==> src/rtl/memory_stage_if.sv <==
// Execute-side, data-memory and writeback signals for the memory stage.
// Vectors are big-endian numbered: bit 0 is the MSB.
interface memory_stage_if;
   logic        in_valid;
   logic        in_load;
   logic        in_store;
   logic        in_byte;
   logic        in_ubyte;
   logic        in_rwe;
   logic [0:4]  in_rd;
   logic [0:31] in_alu_out;
   logic [0:31] in_store_data;
   logic        in_ready;

   logic [0:31] mem_addr;
   logic [0:31] mem_wdata;
   logic        mem_enable;
   logic        mem_wren;
   logic        mem_byte_only;
   logic [0:1]  mem_acc_size;
   logic [0:31] mem_rdata;
   logic        mem_busy;

   logic        out_valid;
   logic        out_rwe;
   logic [0:4]  out_rd;
   logic [0:31] out_data;
   logic        err_misalign;
   logic        err_timeout;

   modport slave (
      input  in_valid, in_load, in_store, in_byte, in_ubyte, in_rwe, in_rd,
             in_alu_out, in_store_data, mem_rdata, mem_busy,
      output in_ready, mem_addr, mem_wdata, mem_enable, mem_wren, mem_byte_only,
             mem_acc_size, out_valid, out_rwe, out_rd, out_data,
             err_misalign, err_timeout
   );

   modport master (
      output in_valid, in_load, in_store, in_byte, in_ubyte, in_rwe, in_rd,
             in_alu_out, in_store_data, mem_rdata, mem_busy,
      input  in_ready, mem_addr, mem_wdata, mem_enable, mem_wren, mem_byte_only,
             mem_acc_size, out_valid, out_rwe, out_rd, out_data,
             err_misalign, err_timeout
   );
endinterface

==> src/rtl/memory_stage.sv <==
// Pipeline memory stage: passes ALU results through, performs word/byte
// loads and stores against a busy-capable data memory with a bounded wait.
module memory_stage #(
   parameter int unsigned MAX_WAIT = 15
) (
   input  logic           clock,
   input  logic           reset_n,
   memory_stage_if.slave  bus
);
   localparam int unsigned WAIT_W = 4;

   typedef enum logic {S_IDLE, S_ACCESS} state_t;

   state_t              state_q,   state_d;
   logic [0:31]         addr_q,    addr_d;
   logic [0:31]         wdata_q,   wdata_d;
   logic                store_q,   store_d;
   logic                byte_q,    byte_d;
   logic                ubyte_q,   ubyte_d;
   logic                rwe_q,     rwe_d;
   logic [0:4]          rd_q,      rd_d;
   logic [WAIT_W-1:0]   wait_q,    wait_d;
   logic                ovalid_q,  ovalid_d;
   logic                orwe_q,    orwe_d;
   logic [0:4]          ord_q,     ord_d;
   logic [0:31]         odata_q,   odata_d;
   logic                emis_q,    emis_d;
   logic                eto_q,     eto_d;

   logic [0:7]          lane_byte;
   logic [0:31]         load_fmt;

   // Big-endian lane pick for byte loads, then sign or zero extension.
   always_comb begin
      lane_byte = bus.mem_rdata[0:7];
      case (addr_q[30:31])
         2'd1:    lane_byte = bus.mem_rdata[8:15];
         2'd2:    lane_byte = bus.mem_rdata[16:23];
         2'd3:    lane_byte = bus.mem_rdata[24:31];
         default: lane_byte = bus.mem_rdata[0:7];
      endcase
      if (byte_q) load_fmt = {{24{lane_byte[0] & ~ubyte_q}}, lane_byte};
      else        load_fmt = bus.mem_rdata;
   end

   always_comb begin
      state_d  = state_q;
      addr_d   = addr_q;
      wdata_d  = wdata_q;
      store_d  = store_q;
      byte_d   = byte_q;
      ubyte_d  = ubyte_q;
      rwe_d    = rwe_q;
      rd_d     = rd_q;
      wait_d   = wait_q;
      ovalid_d = 1'b0;
      orwe_d   = orwe_q;
      ord_d    = ord_q;
      odata_d  = odata_q;
      emis_d   = emis_q;
      eto_d    = eto_q;

      case (state_q)
         S_IDLE: begin
            if (bus.in_valid) begin
               if (bus.in_load || bus.in_store) begin
                  if (!bus.in_byte && (bus.in_alu_out[30:31] != 2'b00)) begin
                     emis_d   = 1'b1;
                     ovalid_d = 1'b1;
                     orwe_d   = 1'b0;
                  end else begin
                     state_d = S_ACCESS;
                     addr_d  = bus.in_alu_out;
                     wdata_d = bus.in_byte ? {4{bus.in_store_data[24:31]}}
                                           : bus.in_store_data;
                     store_d = bus.in_store;
                     byte_d  = bus.in_byte;
                     ubyte_d = bus.in_ubyte;
                     rwe_d   = bus.in_rwe;
                     rd_d    = bus.in_rd;
                     wait_d  = '0;
                  end
               end else begin
                  ovalid_d = 1'b1;
                  odata_d  = bus.in_alu_out;
                  orwe_d   = bus.in_rwe;
                  ord_d    = bus.in_rd;
               end
            end
         end
         S_ACCESS: begin
            if (!bus.mem_busy) begin
               state_d  = S_IDLE;
               ovalid_d = 1'b1;
               ord_d    = rd_q;
               if (store_q) begin
                  orwe_d = 1'b0;
               end else begin
                  orwe_d  = rwe_q;
                  odata_d = load_fmt;
               end
            end else if (wait_q == WAIT_W'(MAX_WAIT)) begin
               state_d  = S_IDLE;
               eto_d    = 1'b1;
               ovalid_d = 1'b1;
               orwe_d   = 1'b0;
            end else begin
               wait_d = WAIT_W'(wait_q + WAIT_W'(1));
            end
         end
         default: state_d = S_IDLE;
      endcase
   end

   always_ff @(posedge clock or negedge reset_n) begin
      if (!reset_n) begin
         state_q  <= S_IDLE;
         addr_q   <= '0;
         wdata_q  <= '0;
         store_q  <= 1'b0;
         byte_q   <= 1'b0;
         ubyte_q  <= 1'b0;
         rwe_q    <= 1'b0;
         rd_q     <= '0;
         wait_q   <= '0;
         ovalid_q <= 1'b0;
         orwe_q   <= 1'b0;
         ord_q    <= '0;
         odata_q  <= '0;
         emis_q   <= 1'b0;
         eto_q    <= 1'b0;
      end else begin
         state_q  <= state_d;
         addr_q   <= addr_d;
         wdata_q  <= wdata_d;
         store_q  <= store_d;
         byte_q   <= byte_d;
         ubyte_q  <= ubyte_d;
         rwe_q    <= rwe_d;
         rd_q     <= rd_d;
         wait_q   <= wait_d;
         ovalid_q <= ovalid_d;
         orwe_q   <= orwe_d;
         ord_q    <= ord_d;
         odata_q  <= odata_d;
         emis_q   <= emis_d;
         eto_q    <= eto_d;
      end
   end

   // Memory request is a pure decode of the state and latched request.
   assign bus.in_ready      = (state_q == S_IDLE);
   assign bus.mem_enable    = (state_q == S_ACCESS);
   assign bus.mem_wren      = (state_q == S_ACCESS) && store_q;
   assign bus.mem_byte_only = (state_q == S_ACCESS) && byte_q;
   assign bus.mem_acc_size  = 2'b00;
   assign bus.mem_addr      = addr_q;
   assign bus.mem_wdata     = wdata_q;
   assign bus.out_valid     = ovalid_q;
   assign bus.out_rwe       = orwe_q;
   assign bus.out_rd        = ord_q;
   assign bus.out_data      = odata_q;
   assign bus.err_misalign  = emis_q;
   assign bus.err_timeout   = eto_q;
endmodule

==> src/flat_wrapper.sv <==
// flat-port wrapper written by rule: the top's interface ports become plain ports
module memory_stage_flat 
#(
   parameter int unsigned MAX_WAIT = 15
)
  (clock, reset_n, bus_in_valid, bus_in_load, bus_in_store, bus_in_byte, bus_in_ubyte, bus_in_rwe, bus_in_rd, bus_in_alu_out, bus_in_store_data, bus_mem_rdata, bus_mem_busy, bus_in_ready, bus_mem_addr, bus_mem_wdata, bus_mem_enable, bus_mem_wren, bus_mem_byte_only, bus_mem_acc_size, bus_out_valid, bus_out_rwe, bus_out_rd, bus_out_data, bus_err_misalign, bus_err_timeout);
  memory_stage_if bus_i ();
  input  logic clock;
  input  logic reset_n;
  input wire logic [$bits(bus_i.in_valid)-1:0] bus_in_valid;
  input wire logic [$bits(bus_i.in_load)-1:0] bus_in_load;
  input wire logic [$bits(bus_i.in_store)-1:0] bus_in_store;
  input wire logic [$bits(bus_i.in_byte)-1:0] bus_in_byte;
  input wire logic [$bits(bus_i.in_ubyte)-1:0] bus_in_ubyte;
  input wire logic [$bits(bus_i.in_rwe)-1:0] bus_in_rwe;
  input wire logic [$bits(bus_i.in_rd)-1:0] bus_in_rd;
  input wire logic [$bits(bus_i.in_alu_out)-1:0] bus_in_alu_out;
  input wire logic [$bits(bus_i.in_store_data)-1:0] bus_in_store_data;
  input wire logic [$bits(bus_i.mem_rdata)-1:0] bus_mem_rdata;
  input wire logic [$bits(bus_i.mem_busy)-1:0] bus_mem_busy;
  output wire logic [$bits(bus_i.in_ready)-1:0] bus_in_ready;
  output wire logic [$bits(bus_i.mem_addr)-1:0] bus_mem_addr;
  output wire logic [$bits(bus_i.mem_wdata)-1:0] bus_mem_wdata;
  output wire logic [$bits(bus_i.mem_enable)-1:0] bus_mem_enable;
  output wire logic [$bits(bus_i.mem_wren)-1:0] bus_mem_wren;
  output wire logic [$bits(bus_i.mem_byte_only)-1:0] bus_mem_byte_only;
  output wire logic [$bits(bus_i.mem_acc_size)-1:0] bus_mem_acc_size;
  output wire logic [$bits(bus_i.out_valid)-1:0] bus_out_valid;
  output wire logic [$bits(bus_i.out_rwe)-1:0] bus_out_rwe;
  output wire logic [$bits(bus_i.out_rd)-1:0] bus_out_rd;
  output wire logic [$bits(bus_i.out_data)-1:0] bus_out_data;
  output wire logic [$bits(bus_i.err_misalign)-1:0] bus_err_misalign;
  output wire logic [$bits(bus_i.err_timeout)-1:0] bus_err_timeout;
  assign bus_i.in_valid = bus_in_valid;
  assign bus_i.in_load = bus_in_load;
  assign bus_i.in_store = bus_in_store;
  assign bus_i.in_byte = bus_in_byte;
  assign bus_i.in_ubyte = bus_in_ubyte;
  assign bus_i.in_rwe = bus_in_rwe;
  assign bus_i.in_rd = bus_in_rd;
  assign bus_i.in_alu_out = bus_in_alu_out;
  assign bus_i.in_store_data = bus_in_store_data;
  assign bus_i.mem_rdata = bus_mem_rdata;
  assign bus_i.mem_busy = bus_mem_busy;
  assign bus_in_ready = bus_i.in_ready;
  assign bus_mem_addr = bus_i.mem_addr;
  assign bus_mem_wdata = bus_i.mem_wdata;
  assign bus_mem_enable = bus_i.mem_enable;
  assign bus_mem_wren = bus_i.mem_wren;
  assign bus_mem_byte_only = bus_i.mem_byte_only;
  assign bus_mem_acc_size = bus_i.mem_acc_size;
  assign bus_out_valid = bus_i.out_valid;
  assign bus_out_rwe = bus_i.out_rwe;
  assign bus_out_rd = bus_i.out_rd;
  assign bus_out_data = bus_i.out_data;
  assign bus_err_misalign = bus_i.err_misalign;
  assign bus_err_timeout = bus_i.err_timeout;
  memory_stage #(.MAX_WAIT(MAX_WAIT)) u_core (.clock(clock), .reset_n(reset_n), .bus(bus_i));
endmodule
==> config.mk <==
export PLATFORM = asap7
export DESIGN_NAME = memory_stage_flat
export DESIGN_NICKNAME = d
export VERILOG_FILES = /design/src/rtl/memory_stage_if.sv /design/src/rtl/memory_stage.sv /design/src/flat_wrapper.sv
export SDC_FILE = /design/constraint.sdc
export NUM_CORES = 1
export LEC_CHECK = 0
export BUFFER_PORTS_ARGS = -buffer_cell BUFx2_ASAP7_75t_R
export CORE_ASPECT_RATIO = 1.75
export CORE_MARGIN = 0.75
export CORE_UTILIZATION = 40
export CORNER = BC
export CTS_CLUSTER_DIAMETER = 50
export DETAILED_ROUTE_END_ITERATION = 6
export PLACE_DENSITY = 0.68
export REMOVE_ABC_BUFFERS = 1
export SLEW_MARGIN = 20
export SYNTH_ARGS = -nofsm -noshare
export SYNTH_HDL_FRONTEND = slang
export SYNTH_SLANG_ARGS = --single-unit
==> constraint.sdc <==
# times in ps, capacitances in fF
create_clock -name clock -period 200 [get_ports clock]
set_clock_uncertainty 5 [all_clocks]
set_input_delay 10 -clock clock [delete_from_list [all_inputs] [get_ports clock]]
set_output_delay 10 -clock clock [all_outputs]
set_load 1 [all_outputs]
==> asap7_excerpts/config.mk <==
# Some lines of asap7/config.mk
# The design's config.mk overrides what is set with ?=.
export DONT_USE_CELLS          = *x1p*_ASAP7* *xp*_ASAP7*
export DONT_USE_CELLS          += SDF* ICG*
export IO_PLACER_H             ?= M4
export IO_PLACER_V             ?= M5
export PLACE_DENSITY ?= 0.60
export MIN_ROUTING_LAYER       ?= M2
export MIN_CLK_ROUTING_LAYER   ?= M4
export MAX_ROUTING_LAYER       ?= M7
==> asap7_excerpts/tech.lef <==
# Some lines of asap7/lef/asap7_tech_1x_201209.lef
LAYER M1
  TYPE ROUTING ;
  DIRECTION VERTICAL ;
  PITCH 0.036 ;
  WIDTH 0.018 ;
END M1
LAYER M2
  TYPE ROUTING ;
  DIRECTION HORIZONTAL ;
  WIDTH 0.018 ;
  PITCH 0.045 0.036 ;
END M2
LAYER M3
  TYPE ROUTING ;
  DIRECTION VERTICAL ;
  PITCH 0.036 ;
  WIDTH 0.018 ;
END M3
LAYER M4
  TYPE ROUTING ;
  DIRECTION HORIZONTAL ;
  PITCH 0.048 ;
  WIDTH 0.024 ;
END M4
LAYER M5
  TYPE ROUTING ;
  DIRECTION VERTICAL ;
  PITCH 0.048 ;
  WIDTH 0.024 ;
END M5
LAYER M6
  TYPE ROUTING ;
  DIRECTION HORIZONTAL ;
  PITCH 0.064 ;
  WIDTH 0.032 ;
END M6
LAYER M7
  TYPE ROUTING ;
  DIRECTION VERTICAL ;
  PITCH 0.064 ;
  WIDTH 0.032 ;
  TYPE ROUTING ;
  DIRECTION VERTICAL ;
END M7
# Some lines of asap7/lef/asap7sc7p5t_28_R_1x_220121a.lef
SITE asap7sc7p5t
  CLASS CORE ;
  SIZE 0.054 BY 0.270 ;
END asap7sc7p5t
==> asap7_excerpts/setRC.tcl <==
# Some lines of asap7/setRC.tcl
# Resistance in kohm and capacitance in fF, per um of wire. Final timing uses extracted values instead.
set_layer_rc -layer M2 -resistance 4.62311E-02 -capacitance 1.84542E-01
set_layer_rc -layer M3 -resistance 3.63251E-02 -capacitance 1.53955E-01
set_layer_rc -layer M4 -resistance 2.03083E-02 -capacitance 1.89434E-01
set_layer_rc -layer M5 -resistance 1.93005E-02 -capacitance 1.71593E-01
set_layer_rc -layer M6 -resistance 1.18619E-02 -capacitance 1.76146E-01
set_layer_rc -layer M7 -resistance 1.25311E-02 -capacitance 1.47030E-01
set_wire_rc -signal -resistance 3.23151E-02 -capacitance 1.73323E-01
set_wire_rc -clock -resistance 5.13971E-02 -capacitance 1.44549E-01
==> asap7_excerpts/cells.lib <==
/* Excerpt of the cell library that the flow read, with its values unchanged. It holds, for a
   selection of cell families, the type with the most total area after synthesis (run 1). Some cells
   of the worst setup path after synthesis (run 1) are included. Delay tables are given for some
   arcs of that path. Of an arc's conditions, only those that set its delay on the path are kept.
   The other tables are samples, cut to their first index points. All files have the units and
   conditions of the first. Other cells, attributes and tables are omitted. */
/* asap7/lib/NLDM/asap7sc7p5t_AO_RVT_FF_nldm_211120.lib.gz */
library (asap7sc7p5t_AO_RVT_FF_nldm_211120) {
  delay_model : table_lookup;
  capacitive_load_unit (1,ff);
  leakage_power_unit : "1pW";
  time_unit : "1ps";
  voltage_unit : "1V";
  nom_temperature : 0;
  nom_voltage : 0.77;
  operating_conditions (PVT_0P77V_0C) {
    process : 1;
    temperature : 0;
    voltage : 0.77;
  }
  lu_table_template (delay_template_7x7_x1) {
    variable_1 : input_net_transition;
    variable_2 : total_output_net_capacitance;
  }
  power_lut_template (power_template_7x7_x1) {
    variable_1 : input_transition_time;
    variable_2 : total_output_net_capacitance;
  }
  cell (AO21x2_ASAP7_75t_R) {
    area : 0.10206;
    pin (Y) {
      direction : output;
      function : "(A1 * A2) + (B)";
      timing () {
        related_pin : "B";
        timing_sense : positive_unate;
        timing_type : combinational;
        when : "(!A1 * !A2)";
        cell_rise (delay_template_7x7_x1) {
          index_1 ("5, 10, 20, 40, 80, 160, 320");
          index_2 ("1.44, 2.88, 5.76, 11.52, 23.04, 46.08, 92.16");
          values ( \
            "11.7971, 13.9988, 18.0206, 25.733, 40.9861, 71.39, 132.128", \
            "13.3246, 15.5158, 19.5575, 27.2723, 42.5269, 72.9341, 133.67", \
            "16.0023, 18.182, 22.2212, 29.9358, 45.1995, 75.6168, 136.35", \
            "19.526, 21.7425, 25.8208, 33.5652, 48.8131, 79.2681, 140.009", \
            "24.0443, 26.4406, 30.4783, 38.1652, 53.4504, 83.9902, 144.731", \
            "29.5855, 32.0948, 36.2775, 43.9737, 59.2166, 89.6221, 150.471", \
            "35.5849, 38.4945, 42.9844, 50.7711, 65.9187, 96.4542, 157.098" \
          );
        }
      }
    }
    pin (A1) {
      direction : input;
      capacitance : 0.619635;
    }
    pin (A2) {
      direction : input;
      capacitance : 0.635558;
    }
    pin (B) {
      direction : input;
      capacitance : 0.635811;
    }
  }
  cell (AOI21x1_ASAP7_75t_R) {
    area : 0.11664;
    leakage_power () {
      value : 80.7926;
    }
    pin (Y) {
      direction : output;
      function : "(!A1 * !B) + (!A2 * !B)";
      internal_power () {
        related_pin : "B";
        when : "(!A1 * !A2)";
        rise_power (power_template_7x7_x1) {
          index_1 ("5, 10");
          index_2 ("0.36, 0.72");
          values ( \
            "0.3248, 0.329582", \
            "0.319334, 0.321987" \
          );
        }
      }
    }
    pin (A1) {
      direction : input;
      capacitance : 1.23979;
    }
    pin (A2) {
      direction : input;
      capacitance : 1.08977;
    }
    pin (B) {
      direction : input;
      capacitance : 1.24162;
    }
  }
}
/* asap7/lib/NLDM/asap7sc7p5t_INVBUF_RVT_FF_nldm_220122.lib.gz */
library (asap7sc7p5t_INVBUF_RVT_FF_nldm_211120) {
  lu_table_template (delay_template_7x7_x1) {
    variable_1 : input_net_transition;
    variable_2 : total_output_net_capacitance;
  }
  cell (BUFx6f_ASAP7_75t_R) {
    area : 0.1458;
    pin (Y) {
      direction : output;
      function : "A";
      timing () {
        related_pin : "A";
        timing_sense : positive_unate;
        timing_type : combinational;
        cell_fall (delay_template_7x7_x1) {
          index_1 ("5, 10, 20, 40, 80, 160, 320");
          index_2 ("2.88, 5.76, 11.52, 23.04, 46.08, 92.16, 184.32");
          values ( \
            "11.6621, 13.293, 16.0337, 20.8956, 30.1405, 48.369, 84.7359", \
            "13.3651, 14.9841, 17.745, 22.5971, 31.841, 50.0699, 86.4332", \
            "16.4406, 18.0847, 20.795, 25.6444, 34.9128, 53.1437, 89.5148", \
            "20.8547, 22.59, 25.426, 30.38, 39.6808, 57.9089, 94.2168", \
            "27.0463, 28.9333, 31.9833, 37.1106, 46.4456, 64.7215, 101.006", \
            "35.7222, 37.8226, 41.1084, 46.4533, 55.8543, 74.0139, 110.301", \
            "48.2373, 50.5824, 54.2681, 60.1279, 69.7688, 87.9994, 124.265" \
          );
        }
      }
    }
    pin (A) {
      direction : input;
      capacitance : 1.33316;
    }
  }
  cell (INVx1_ASAP7_75t_R) {
    area : 0.04374;
    leakage_power () {
      value : 32.6162;
    }
    pin (Y) {
      direction : output;
      function : "!A";
    }
    pin (A) {
      direction : input;
      capacitance : 0.683716;
    }
  }
}
/* asap7/lib/NLDM/asap7sc7p5t_SIMPLE_RVT_FF_nldm_211120.lib.gz */
library (asap7sc7p5t_SIMPLE_RVT_FF_nldm_250407) {
  cell (AND2x2_ASAP7_75t_R) {
    area : 0.08748;
    cell_leakage_power : 91.3895;
    leakage_power () {
      value : 91.3895;
    }
    pin (Y) {
      direction : output;
      function : "(A * B)";
    }
    pin (A) {
      direction : input;
      capacitance : 0.565527;
    }
    pin (B) {
      direction : input;
      capacitance : 0.577011;
    }
  }
}
/* asap7/lib/NLDM/asap7sc7p5t_SEQ_RVT_FF_nldm_220123.lib */
library (asap7sc7p5t_SEQ_RVT_FF_nldm_220123) {
  power_lut_template (passive_power_template_7x1) {
    variable_1 : input_transition_time;
  }
  cell (DFFASRHQNx1_ASAP7_75t_R) {
    area : 0.37908;
    leakage_power () {
      value : 190.671;
    }
    pin (QN) {
      direction : output;
      function : "IQN";
    }
    pin (CLK) {
      direction : input;
      capacitance : 0.503152;
      internal_power () {
        when : "(!D * !RESETN * !SETN * !QN)";
        rise_power (passive_power_template_7x1) {
          index_1 ("5, 10");
          values ( \
            "0.3345, 0.32966" \
          );
        }
      }
    }
    pin (D) {
      direction : input;
      capacitance : 0.623429;
    }
    pin (RESETN) {
      direction : input;
      capacitance : 0.802909;
    }
    pin (SETN) {
      direction : input;
      capacitance : 1.16446;
    }
    ff (IQN,IQNN) {
      clear : "!SETN";
      clocked_on : "CLK";
      next_state : "!D";
      preset : "!RESETN";
    }
  }
}
# After elaboration in Yosys (flattened, before gate mapping)
# Index checks and enable logic that the tools add are counted.
[word_totals]
register_bits = 119
in_bits = 110
output_inout_bits = 111
word_cells = 84
[classes]
n_addsub = 1
eq_ne = 14
mux = 37
bitwise_logic = 4
reduce_logical = 13
[ops]
columns = ["cell", "count"]
rows = [
  ["32-bit 2-to-1 mux", 6],
  ["32-bit one-hot mux with 2 select lines", 1],
  ["8-bit one-hot mux with 3 select lines", 1],
  ["4-bit 2-to-1 mux", 5],
  ["1-bit 2-to-1 mux", 16],
  ["5-bit 2-to-1 mux", 3],
  ["2-bit inequality test, second input constant", 7],
  ["4-bit AND reduction", 3],
  ["5-bit one-hot mux with 2 select lines", 1],
  ["3-bit AND reduction", 3],
  ["4-bit one-hot mux with 2 select lines", 1],
  ["3-bit inequality test, second input constant", 2],
  ["1-bit one-hot mux with 2 select lines", 3],
  ["5-bit AND reduction", 1],
  ["4-bit by 1-bit adder with 4-bit output, second input constant", 1],
  ["2-bit equality test, second input constant", 2],
  ["4-bit equality test, second input constant", 1],
  ["1-bit logical AND", 3],
  ["1-bit inverter", 3],
  ["2-bit by 1-bit equality test with 1-bit output, second input constant", 1],
  ["2-bit by 1-bit inequality test with 1-bit output, second input constant", 1],
  ["2-bit nonzero test", 1],
  ["1-bit AND", 1],
  ["1-bit logical NOT", 1],
  ["1-bit logical OR", 1],
]

# Logic depth before layout (Yosys ltp)
# Gate-level depths: netlist (run 1).
[logic_depth]
depth_word = 7
depth_mapped = 9
depth_no_buf = 5

# Least setup slack after synthesis (run 1)
# Ideal clock, no wire load.
[synth_path]
path_type = "flip-flop to flip-flop"
startpoint = "register u_core.state_q, in the netlist u_core.bus.mem_enable"
endpoint = "register u_core.odata_q (netlist bit u_core.bus.out_data[3])"
setup_ps = 14.6
arrival_time_ps = 191.2
required_ps = 180.4
slack_ps = -10.9
path_stages_with_launch = 10
n_path_buf = 4
period_less_slack_ps = 210.9
cell_sequence = "DFFASRHQNx1 -> BUFx6f -> AND2x4 -> AOI22x1 -> BUFx4f -> OR4x1 -> BUFx6f -> BUFx12f -> OAI21x1 -> AO21x2"
[synth_between]
elab_chain_cells = 3
word_cells_on_any_way = 7
cone_classes = "eq/ne (4); mux (1); bitwise (1); reduce/logical (1)"
[synth_lines]
columns = ["item", "line", "text"]
rows = [
  ["start: declaration", "memory_stage.sv:14", "state_t state_q, state_d;"],
  ["start signal: assignment", "memory_stage.sv:133", "state_q <= state_d;"],
  ["1-bit inverter (no source line)", "n/a", ""],
  ["2-bit inequality test (no source line)", "n/a", ""],
  ["4-bit AND reduction (no source line)", "n/a", ""],
  ["end signal: assignment", "memory_stage.sv:145", "odata_q <= odata_d;"],
  ["end: declaration", "memory_stage.sv:26", "logic [0:31] odata_q, odata_d;"],
]
# Several ways; a longest one is shown, not always the timed one.
# A chain may end at the register's enable or synchronous reset.

# Final worst setup path (run 1)
[layout_path]
startpoint = "register u_core.state_q, in the netlist u_core.bus.mem_enable"
endpoint = "register u_core.addr_q (netlist bit u_core.bus.mem_addr[12])"
[layout_between]
elab_chain_cells = 2
[layout_lines]
columns = ["item", "line", "text"]
rows = [
  ["1-bit inverter (no source line)", "n/a", ""],
  ["4-bit AND reduction (no source line)", "n/a", ""],
  ["end signal: assignment", "memory_stage.sv:134", "addr_q <= addr_d;"],
  ["end: declaration", "memory_stage.sv:15", "logic [0:31] addr_q, addr_d;"],
]
# Every way passes these cells.

# Cells and area after synthesis (run 1), for the excerpt's cell types
[synth_cell_usage]
columns = ["lib_cell", "count", "area_um2"]
rows = [
  ["DFFASRHQNx1", 119, 45.111],
  ["AOI21x1", 54, 6.299],
  ["INVx1", 139, 6.080],
  ["AND2x2", 49, 4.287],
  ["AO21x2", 20, 2.041],
  ["BUFx6f", 3, 0.437],
  ["types not in the excerpt (29)", 283, 27.979],
  ["all cells", 667, 92.233],
]

# Worst setup path after synthesis (run 1), arc by arc
# Ideal clock, no wire load.
[synth_path_start]
path_type = "flip-flop to flip-flop"
launch_clk_at_ps = 0.0
[synth_path_arcs]
columns = ["lib_cell", "arc", "edges", "input_transition_ps", "load_cap_fF", "cell_delay_ps", "out_arrival_ps"]
rows = [
  ["DFFASRHQNx1", "CLK -> QN", "rise -> rise", 0.0, 2.33, 42.6, 42.6],
  ["BUFx6f", "A -> Y", "rise -> rise", 24.0, 8.23, 19.0, 61.5],
  ["AND2x4", "A -> Y", "rise -> rise", 12.0, 4.15, 16.6, 78.1],
  ["AOI22x1", "A2 -> Y", "rise -> fall", 10.2, 1.09, 8.5, 86.6],
  ["BUFx4f", "A -> Y", "fall -> fall", 18.8, 8.62, 21.2, 107.8],
  ["OR4x1", "C -> Y", "fall -> fall", 14.2, 1.33, 29.1, 136.9],
  ["BUFx6f", "A -> Y", "fall -> fall", 13.1, 10.71, 18.3, 155.2],
  ["BUFx12f", "A -> Y", "fall -> fall", 12.6, 13.79, 17.0, 172.1],
  ["OAI21x1", "B -> Y", "fall -> rise", 10.6, 0.63, 5.7, 177.8],
  ["AO21x2", "B -> Y", "rise -> rise", 14.8, 0.62, 13.4, 191.2],
]
[synth_capture]
arrival_time_ps = 191.2
required_ps = 180.4
slack_ps = -10.9

==> results of run 1 <==
==> routing by layer <==
metal  up-vias  global-route usage [%]  part of all wire (%)
M1        3452                       -                     -
M2        4935                    23.0                    32
M3         638                    26.4                    55
M4         140                    3.84                   8.9
M5           0                    4.17                   4.4
M6           0                       0                     0
M7           -                       0                     0
==> synthesized netlist by cell type (5+ instances only) <==
| library cell | count | area share, % |
|---|---|---|
| INVx1 | 139 | 6.6 |
| AO22x1 | 7 | 1.0 |
| OAI21x1 | 25 | 3.2 |
| AOI21x1 | 54 | 6.8 |
| AO222x2 | 7 | 1.3 |
| NAND2x1 | 27 | 2.6 |
| AND2x2 | 49 | 4.6 |
| BUFx2 | 35 | 2.8 |
| DFFASRHQNx1 | 119 | 49 |
| NOR2x1 | 14 | 1.3 |
| OR3x1 | 5 | 0.47 |
| OA211x2 | 32 | 4.0 |
| AO21x2 | 20 | 2.2 |
| AO21x1 | 63 | 6.0 |
| OA21x2 | 13 | 1.4 |
| AND3x1 | 28 | 2.7 |
==> registers in the layout, summed over array words and instances (netlist names), 4 cells and up <==
| signal | cells |
|---|---|
| u_core.bus.mem_addr | 32 |
| u_core.bus.mem_wdata | 32 |
| u_core.bus.out_data | 32 |
| u_core.bus.out_rd | 5 |
| u_core.rd_q | 5 |
| u_core.wait_q | 4 |
==> what timing repair did <==
item	CTS	global route
setup buffers	3	10
hold buffers	237	104
cloned	0	3
resized for setup	2	23
pin swaps	0	3
endpoints found under the setup margin	13	85
hold endpoints to repair	217	88
==> through the flow <==
step / util, % / setup TNS, ps / instance area, sq um / power [mW] / hold slack (ps)
floorplan: - / -36321 / 93.4 / 2.28 / -11.9
global placement: 51.3 / 0 / 117 / 2.81 / 17.2
detailed placement: 51.3 / 0 / 117 / 2.82 / 16.7
CTS: 61.4 / -112 / 140 / 4.05 / -28.9
global route: 65.6 / -397 / 150 / 4.28 / 1.02
finish: 65.6 / -180 / 150 / 4.16 / 2.95
==> worst max-delay path, stage by stage, from the launching register on <==
cell         delay, ps
DFFASRHQNx1         45
BUFx3               16
AND2x4              17
AND2x4              16
OA21x2              31
BUFx6f              25
AND2x2              20
AO21x1              13
==> layout make-up <==
cell class / count / area, sq um / share of cell area [%]
clock inverter: 9 / 0.714 / 0.476
tie: 121 / 5.29 / 3.53
timing repair buffer: 609 / 46.7 / 31.1
inverter: 140 / 6.17 / 4.11
sequential: 119 / 45.1 / 30.0
multi-input combinational: 361 / 37.1 / 24.7
tap: 148 / 4.32 / 2.87
clock buffer: 23 / 4.71 / 3.14
==> kinds of logic after synthesis <==
| kind of cell | count (synthesis) |
|---|---|
| DFF | 119 |
| buffers and inverters | 185 |
| and+or+nand+nor | 131 |
| AOI/OAI and AO/OA | 230 |
| other | 2 |
==> power breakdown <==
part	total (mW)	switching [mW]	leakage (nW)	internal (mW)
Sequential	1.39	0.153	13.9	1.24
Clock	1.09	0.407	5.01	0.686
Combinational	1.67	0.774	59.2	0.897
Total	4.16	1.33	78.1	2.82
==> path summary, 6_finish.rpt <==
path                                                    start                                   end  slack [ps]  depth (start not counted)
max                           u_core.bus.mem_enable$_DFF_PN0_   u_core.bus.mem_addr[12]$_DFFE_PN0P_         -10                          7
min                                     bus_in_store_data[17]  u_core.bus.mem_wdata[14]$_DFFE_PN0P_           3                          7
max reg2reg                   u_core.bus.mem_enable$_DFF_PN0_   u_core.bus.mem_addr[12]$_DFFE_PN0P_         -10                          7
min reg2reg                u_core.bus.err_timeout$_DFFE_PN0P_    u_core.bus.err_timeout$_DFFE_PN0P_          33                          1
max in group asynchronous                             reset_n   u_core.bus.mem_wdata[8]$_DFFE_PN0P_         136                          6
min in group asynchronous                             reset_n    u_core.bus.out_data[5]$_DFFE_PN0P_           6                          6
==> results by group, run 1 <==
Die
  • Die height: 21.6 microns
  • Die X: 13.0 microns
  • Die ar.: 280 sq um
  • Core area: 229 sq um
  • Initial Util: 40.3%
  • Row Count: 74
  • I/O pin cnt: 221

Power and ir drop
  • Peak supply drop: 8.33 mV
  • Leakage power: 78.1 nW
  • Power Dens Cells: 27700 nW/um^2

Timing
  • Relative slew slack: 63.3%
  • Setup violators final: 43
  • Final WS setup: -9.58 ps
  • Slew @ Worst Pin: 118 ps
  • Final period util: 105%
  • Final min period: 210 ps
  • Endpoints failing hold: 0
  • RSZ-0062 raised after global routing: true
  • Highest Clock Rate: 4.77 GHz
  • Count of pins over their slew limit: 0

Clock tree
  • Root buf cell: BUFx4
  • Cts bufs inserted: 17
  • Max clock buf depth: 2
  • H-tree lvl count: 4
  • Clk pin slew, worst setup/hold paths: 12 ps
  • Clock tree sinks: 119
  • CTS tree: done
  • Clock latency on the worst-skew pair: 63 ps

Logic synthesis
  • Sequential cell area fraction in the yosys report: 48.9%
  • Post-synth top flop: DFFASRHQNx1
  • Synthesized cell area: 92.2 sq um
  • Count of different cell masters after synthesis: 35
  • Yosys reg bits: 119
  • Post-synth ARST share: 100%
  • Syn Inst Count: 667
  • Compound-Gate Fraction of Synth Area: 27.4%
  • Adder-cell share of the synthesized area: 0%
  • Xor-xnor portion of the synthesized cell area: 0%
  • Syn Area/Cell: 0.138 sq um
  • Synth warn: 1
  • Simple-Gate Fraction of Synth Area: 12.6%
  • Largest family of logic cells by synthesized area: compound AO/OA/AOI/OAI gates

Cells and area
  • Fin nets: 1479
  • Most frequent cells in the layout: BUFx2, INVx1, DFFASRHQNx1, TIEHIx1, AO21x1
  • Share of cells above drive strength 1: 56.1%
  • Fill cells: 1161
  • Fin cells: 1530
  • Area growth from synthesis to layout: 62.8%
  • Commonest non-fill, non-tap cell in the layout: BUFx2
  • ANT cells: 0

Drt
  • Drt drc: 0
  • Initial DRC count: 205
  • DR WL M4: 255 microns
  • DR WL M3: 1.57 mm
  • Wire per inst: 1.87 microns
  • M2 Wirelength: 912 microns
  • Post-route ant nets: 0
  • Via count: 9165
  • Total Wirelength: 2.86 mm
  • Vias per cell: 5.99
  • First-pass DRT Iterations: 4

Critical path
  • Critical path launch point type: flip-flop
  • Critical Path Sink Type: flip-flop
  • Crit path max fanout: 22
  • Setup CP Type: reg -> reg
  • Worst Path Arrival: 252 ps
  • Crit path required time: 242 ps

Placed design
  • IO buf count: 218
  • Post-Place Cells: 1141
  • Post-Place Setup Slack: 0.617 ps
  • DP Wirelength: 1.84 mm
  • Gpl congestion: 0.583

Global routing
  • GRT Total Usage: 11.8%
  • Pin count of the biggest net entering global routing: 33
  • Gr ovfl total: 0
  • Number of global-route vias before repair: 7999
  • Global-route wire length before repair: 4.08 mm

Run status
  • Violated checks: setup timing
  • Status: complete, but fails checks

Min path
  • HP Class: in -> reg

Job
  • Max-Cap Viols: 0
Power figures use the tool's default switching activity.
==> inputs of run 2 (changes only) <==
Settings changed: CORE_ASPECT_RATIO 1.75 to not set, CORE_MARGIN 0.75 to not set, CORE_UTILIZATION 40 to 48, PLACE_DENSITY 0.68 to 0.79.
==> run 2 against run 1 <==
- the run still ends with setup timing unresolved
- worst setup slack worse by 43 ps
- cell count down 3.2%
- wire length up 5.5%
- worst hold slack worse by 2.6 ps
- flip-flop and latch count unchanged
- critical endpoint is now u_core.bus.out_data[27]$_DFFE_PN0P_
- highest routed layer is now M7
==> results by group, run 2 (synthesis results as in run 1) <==
Global routing
  • Gr ovfl total: 0
  • Pin count of the biggest net entering global routing: 64
  • GRT Total Usage: 12.7%
  • Number of global-route vias before repair: 8208
  • Global-route wire length before repair: 4.01 mm

Cells and area
  • Share of cells above drive strength 1: 56.1%
  • ANT cells: 0
  • Fin nets: 1476
  • Area growth from synthesis to layout: 60.4%
  • Design Area, Final: 148 sq um
  • Most frequent cells in the layout: BUFx2, INVx1, DFFASRHQNx1, TIEHIx1, AO21x1
  • Commonest non-fill, non-tap cell in the layout: BUFx2
  • Fill cells: 764

Clock tree
  • Clock tree sinks: 119
  • Root buf cell: BUFx4
  • Clock latency on the worst-skew pair: 62 ps
  • H-tree lvl count: 4
  • Max clock buf depth: 2
  • CTS tree: done
  • Clk pin slew, worst setup/hold paths: 11 ps
  • Cts bufs inserted: 17

Critical path
  • Critical path launch point type: flip-flop
  • Crit path required time: 242 ps
  • R2r startpoint: u_core.bus.mem_enable$_DFF_PN0_
  • WP depth: 6
  • R2r setup slk: -53 ps
  • Worst Setup SP: u_core.bus.mem_enable$_DFF_PN0_
  • Buf+Inv Stages, Crit Path: 2
  • Setup CP Type: reg -> reg
  • Setup crit end: u_core.bus.out_data[27]$_DFFE_PN0P_
  • CP max stage delay: 45 ps
  • Crit path max fanout: 63
  • R2R cell count: 6
  • CP top delay family: simple AND/OR/NAND/NOR gates
  • Worst path slowest cell: DFFASRHQNx1
  • CP Cell Sequence: BUFx3 > AND2x4 > AOI22x1 > BUFx8 > NAND2x1 > OA21x2
  • Reg2reg end: u_core.bus.out_data[27]$_DFFE_PN0P_
  • Critical Path Sink Type: flip-flop
  • Worst Path Arrival: 294 ps

Timing
  • Slew @ Worst Pin: 207 ps
  • Final period util: 126%
  • Setup violators final: 25
  • Final min period: 253 ps
  • RSZ-0062 raised after global routing: true
  • Endpoints failing hold: 0
  • Count of pins over their slew limit: 0
  • Highest Clock Rate: 3.96 GHz
  • WHS: 0.295 ps
  • Relative slew slack: 35.2%
  • Final WS setup: -52.7 ps

Power and ir drop
  • Leakage power: 76.7 nW
  • Power Dens Cells: 27600 nW/um^2
  • Peak supply drop: 8.98 mV

Job
  • Max-Cap Viols: 0

Placed design
  • Gpl congestion: 0.582
  • DP Wirelength: 1.71 mm
  • Placed cell area: 116 sq um
  • IO buf count: 218

Drt
  • Post-route ant nets: 0
  • First-pass DRT Iterations: 4
  • Drt drc: 0
  • Initial DRC count: 248
  • Total Wirelength: 3.02 mm
  • Wire per inst: 2.04 microns
  • Vias per cell: 6.48
  • Via count: 9600

Die
  • Initial Util: 48.5%
  • Die ar.: 252 sq um
  • I/O pin cnt: 221
  • Die X: 15.9 microns
  • Row Count: 51
  • Core area: 190 sq um
  • Die height: 15.9 microns

Run status
  • Status: complete, but fails checks
  • Violated checks: setup timing

Min path
  • HP Class: in -> async
run 2: cell types whose count changed in the layout (fill, tap and decap cells not counted), sizes merged:
cell  before  now
INV      149  153
OA21      13   14
BUF      632  624
run 2: area by class of cell:
| type | instances | area, sq um | area share (%) |
|---|---|---|---|
| clock inverters | 13 | 1.15 | 0.779 |
| well taps | 102 | 2.97 | 2.01 |
| repair buffers | 605 | 46.1 | 31.2 |
| clock buffers | 19 | 3.78 | 2.55 |
| multi-input cells | 362 | 37.3 | 25.2 |
| flip-flops and latches | 119 | 45.1 | 30.5 |
| tie cells | 121 | 5.29 | 3.58 |
| inverters | 140 | 6.17 | 4.17 |
run 2: how the worst min path moves through the flow:
| stage | cells past startpoint | from | endpoint |
|---|---|---|---|
| finish | 5 | reset_n | u_core.bus.mem_addr[28]$_DFFE_PN0P_ |
| global route | 7 | bus_in_store_data[16] | u_core.bus.mem_wdata[15]$_DFFE_PN0P_ |
| CTS | 3 | bus_mem_rdata[4] | u_core.bus.out_data[27]$_DFFE_PN0P_ |
| detailed placement | 1 | reset_n | u_core.bus.mem_addr[28]$_DFFE_PN0P_ |
| global placement | 1 | reset_n | u_core.bus.mem_addr[28]$_DFFE_PN0P_ |
| floorplan | 0 | reset_n | u_core.bus.err_misalign$_DFFE_PN0P_ |
run 2: worst register-to-register path, delay by kind of cell, from the launching register on:
| family | cells | stage delay, ps |
|---|---|---|
| buf+inv | 2 | 45 |
| compound gates | 2 | 31 |
| simple gates | 2 | 112 |
| flops | 1 | 45 |
run 2: power breakdown:
group          leakage [nW]  switching (mW)  internal, mW
clock network          4.45           0.431         0.568
logic                  58.4           0.787         0.893
registers              13.9           0.164          1.24
total                  76.7            1.38          2.70
run 2: metrics by stage:
stage	utilization [%]	setup slack, ps	total power [mW]	cells	setup TNS (ps)
floorplan	-	-368	2.28	741	-36321
global placement	60.8	3.19	2.80	1093	0
detailed placement	60.8	0.386	2.81	1093	0
CTS	72.2	-2.87	3.92	1354	-42.4
global route	77.7	-19.1	4.18	1481	-297
finish	77.7	-52.7	4.08	1481	-925
run 2: timing repair:
action | 4_1_cts | 5_1_grt
hold buffers | 228 | 116
pin swaps | 0 | 2
resized for setup | 2 | 28
setup buffers | 1 | 4
cloned | 0 | 7
endpoints found under the hold margin | 233 | 87
setup endpoints to repair | 30 | 90
run 2: per-layer routing:
metal	routed length (microns)	global-route usage, %	share of wire, %	vias to the layer above
M1	-	-	-	3448
M2	869	26.1	29	4982
M3	1550	26.1	51	940
M4	375	3.61	12	222
M5	212	6.33	7.0	4
M6	0	0.0255	0	4
M7	9	0.160	0.30	-
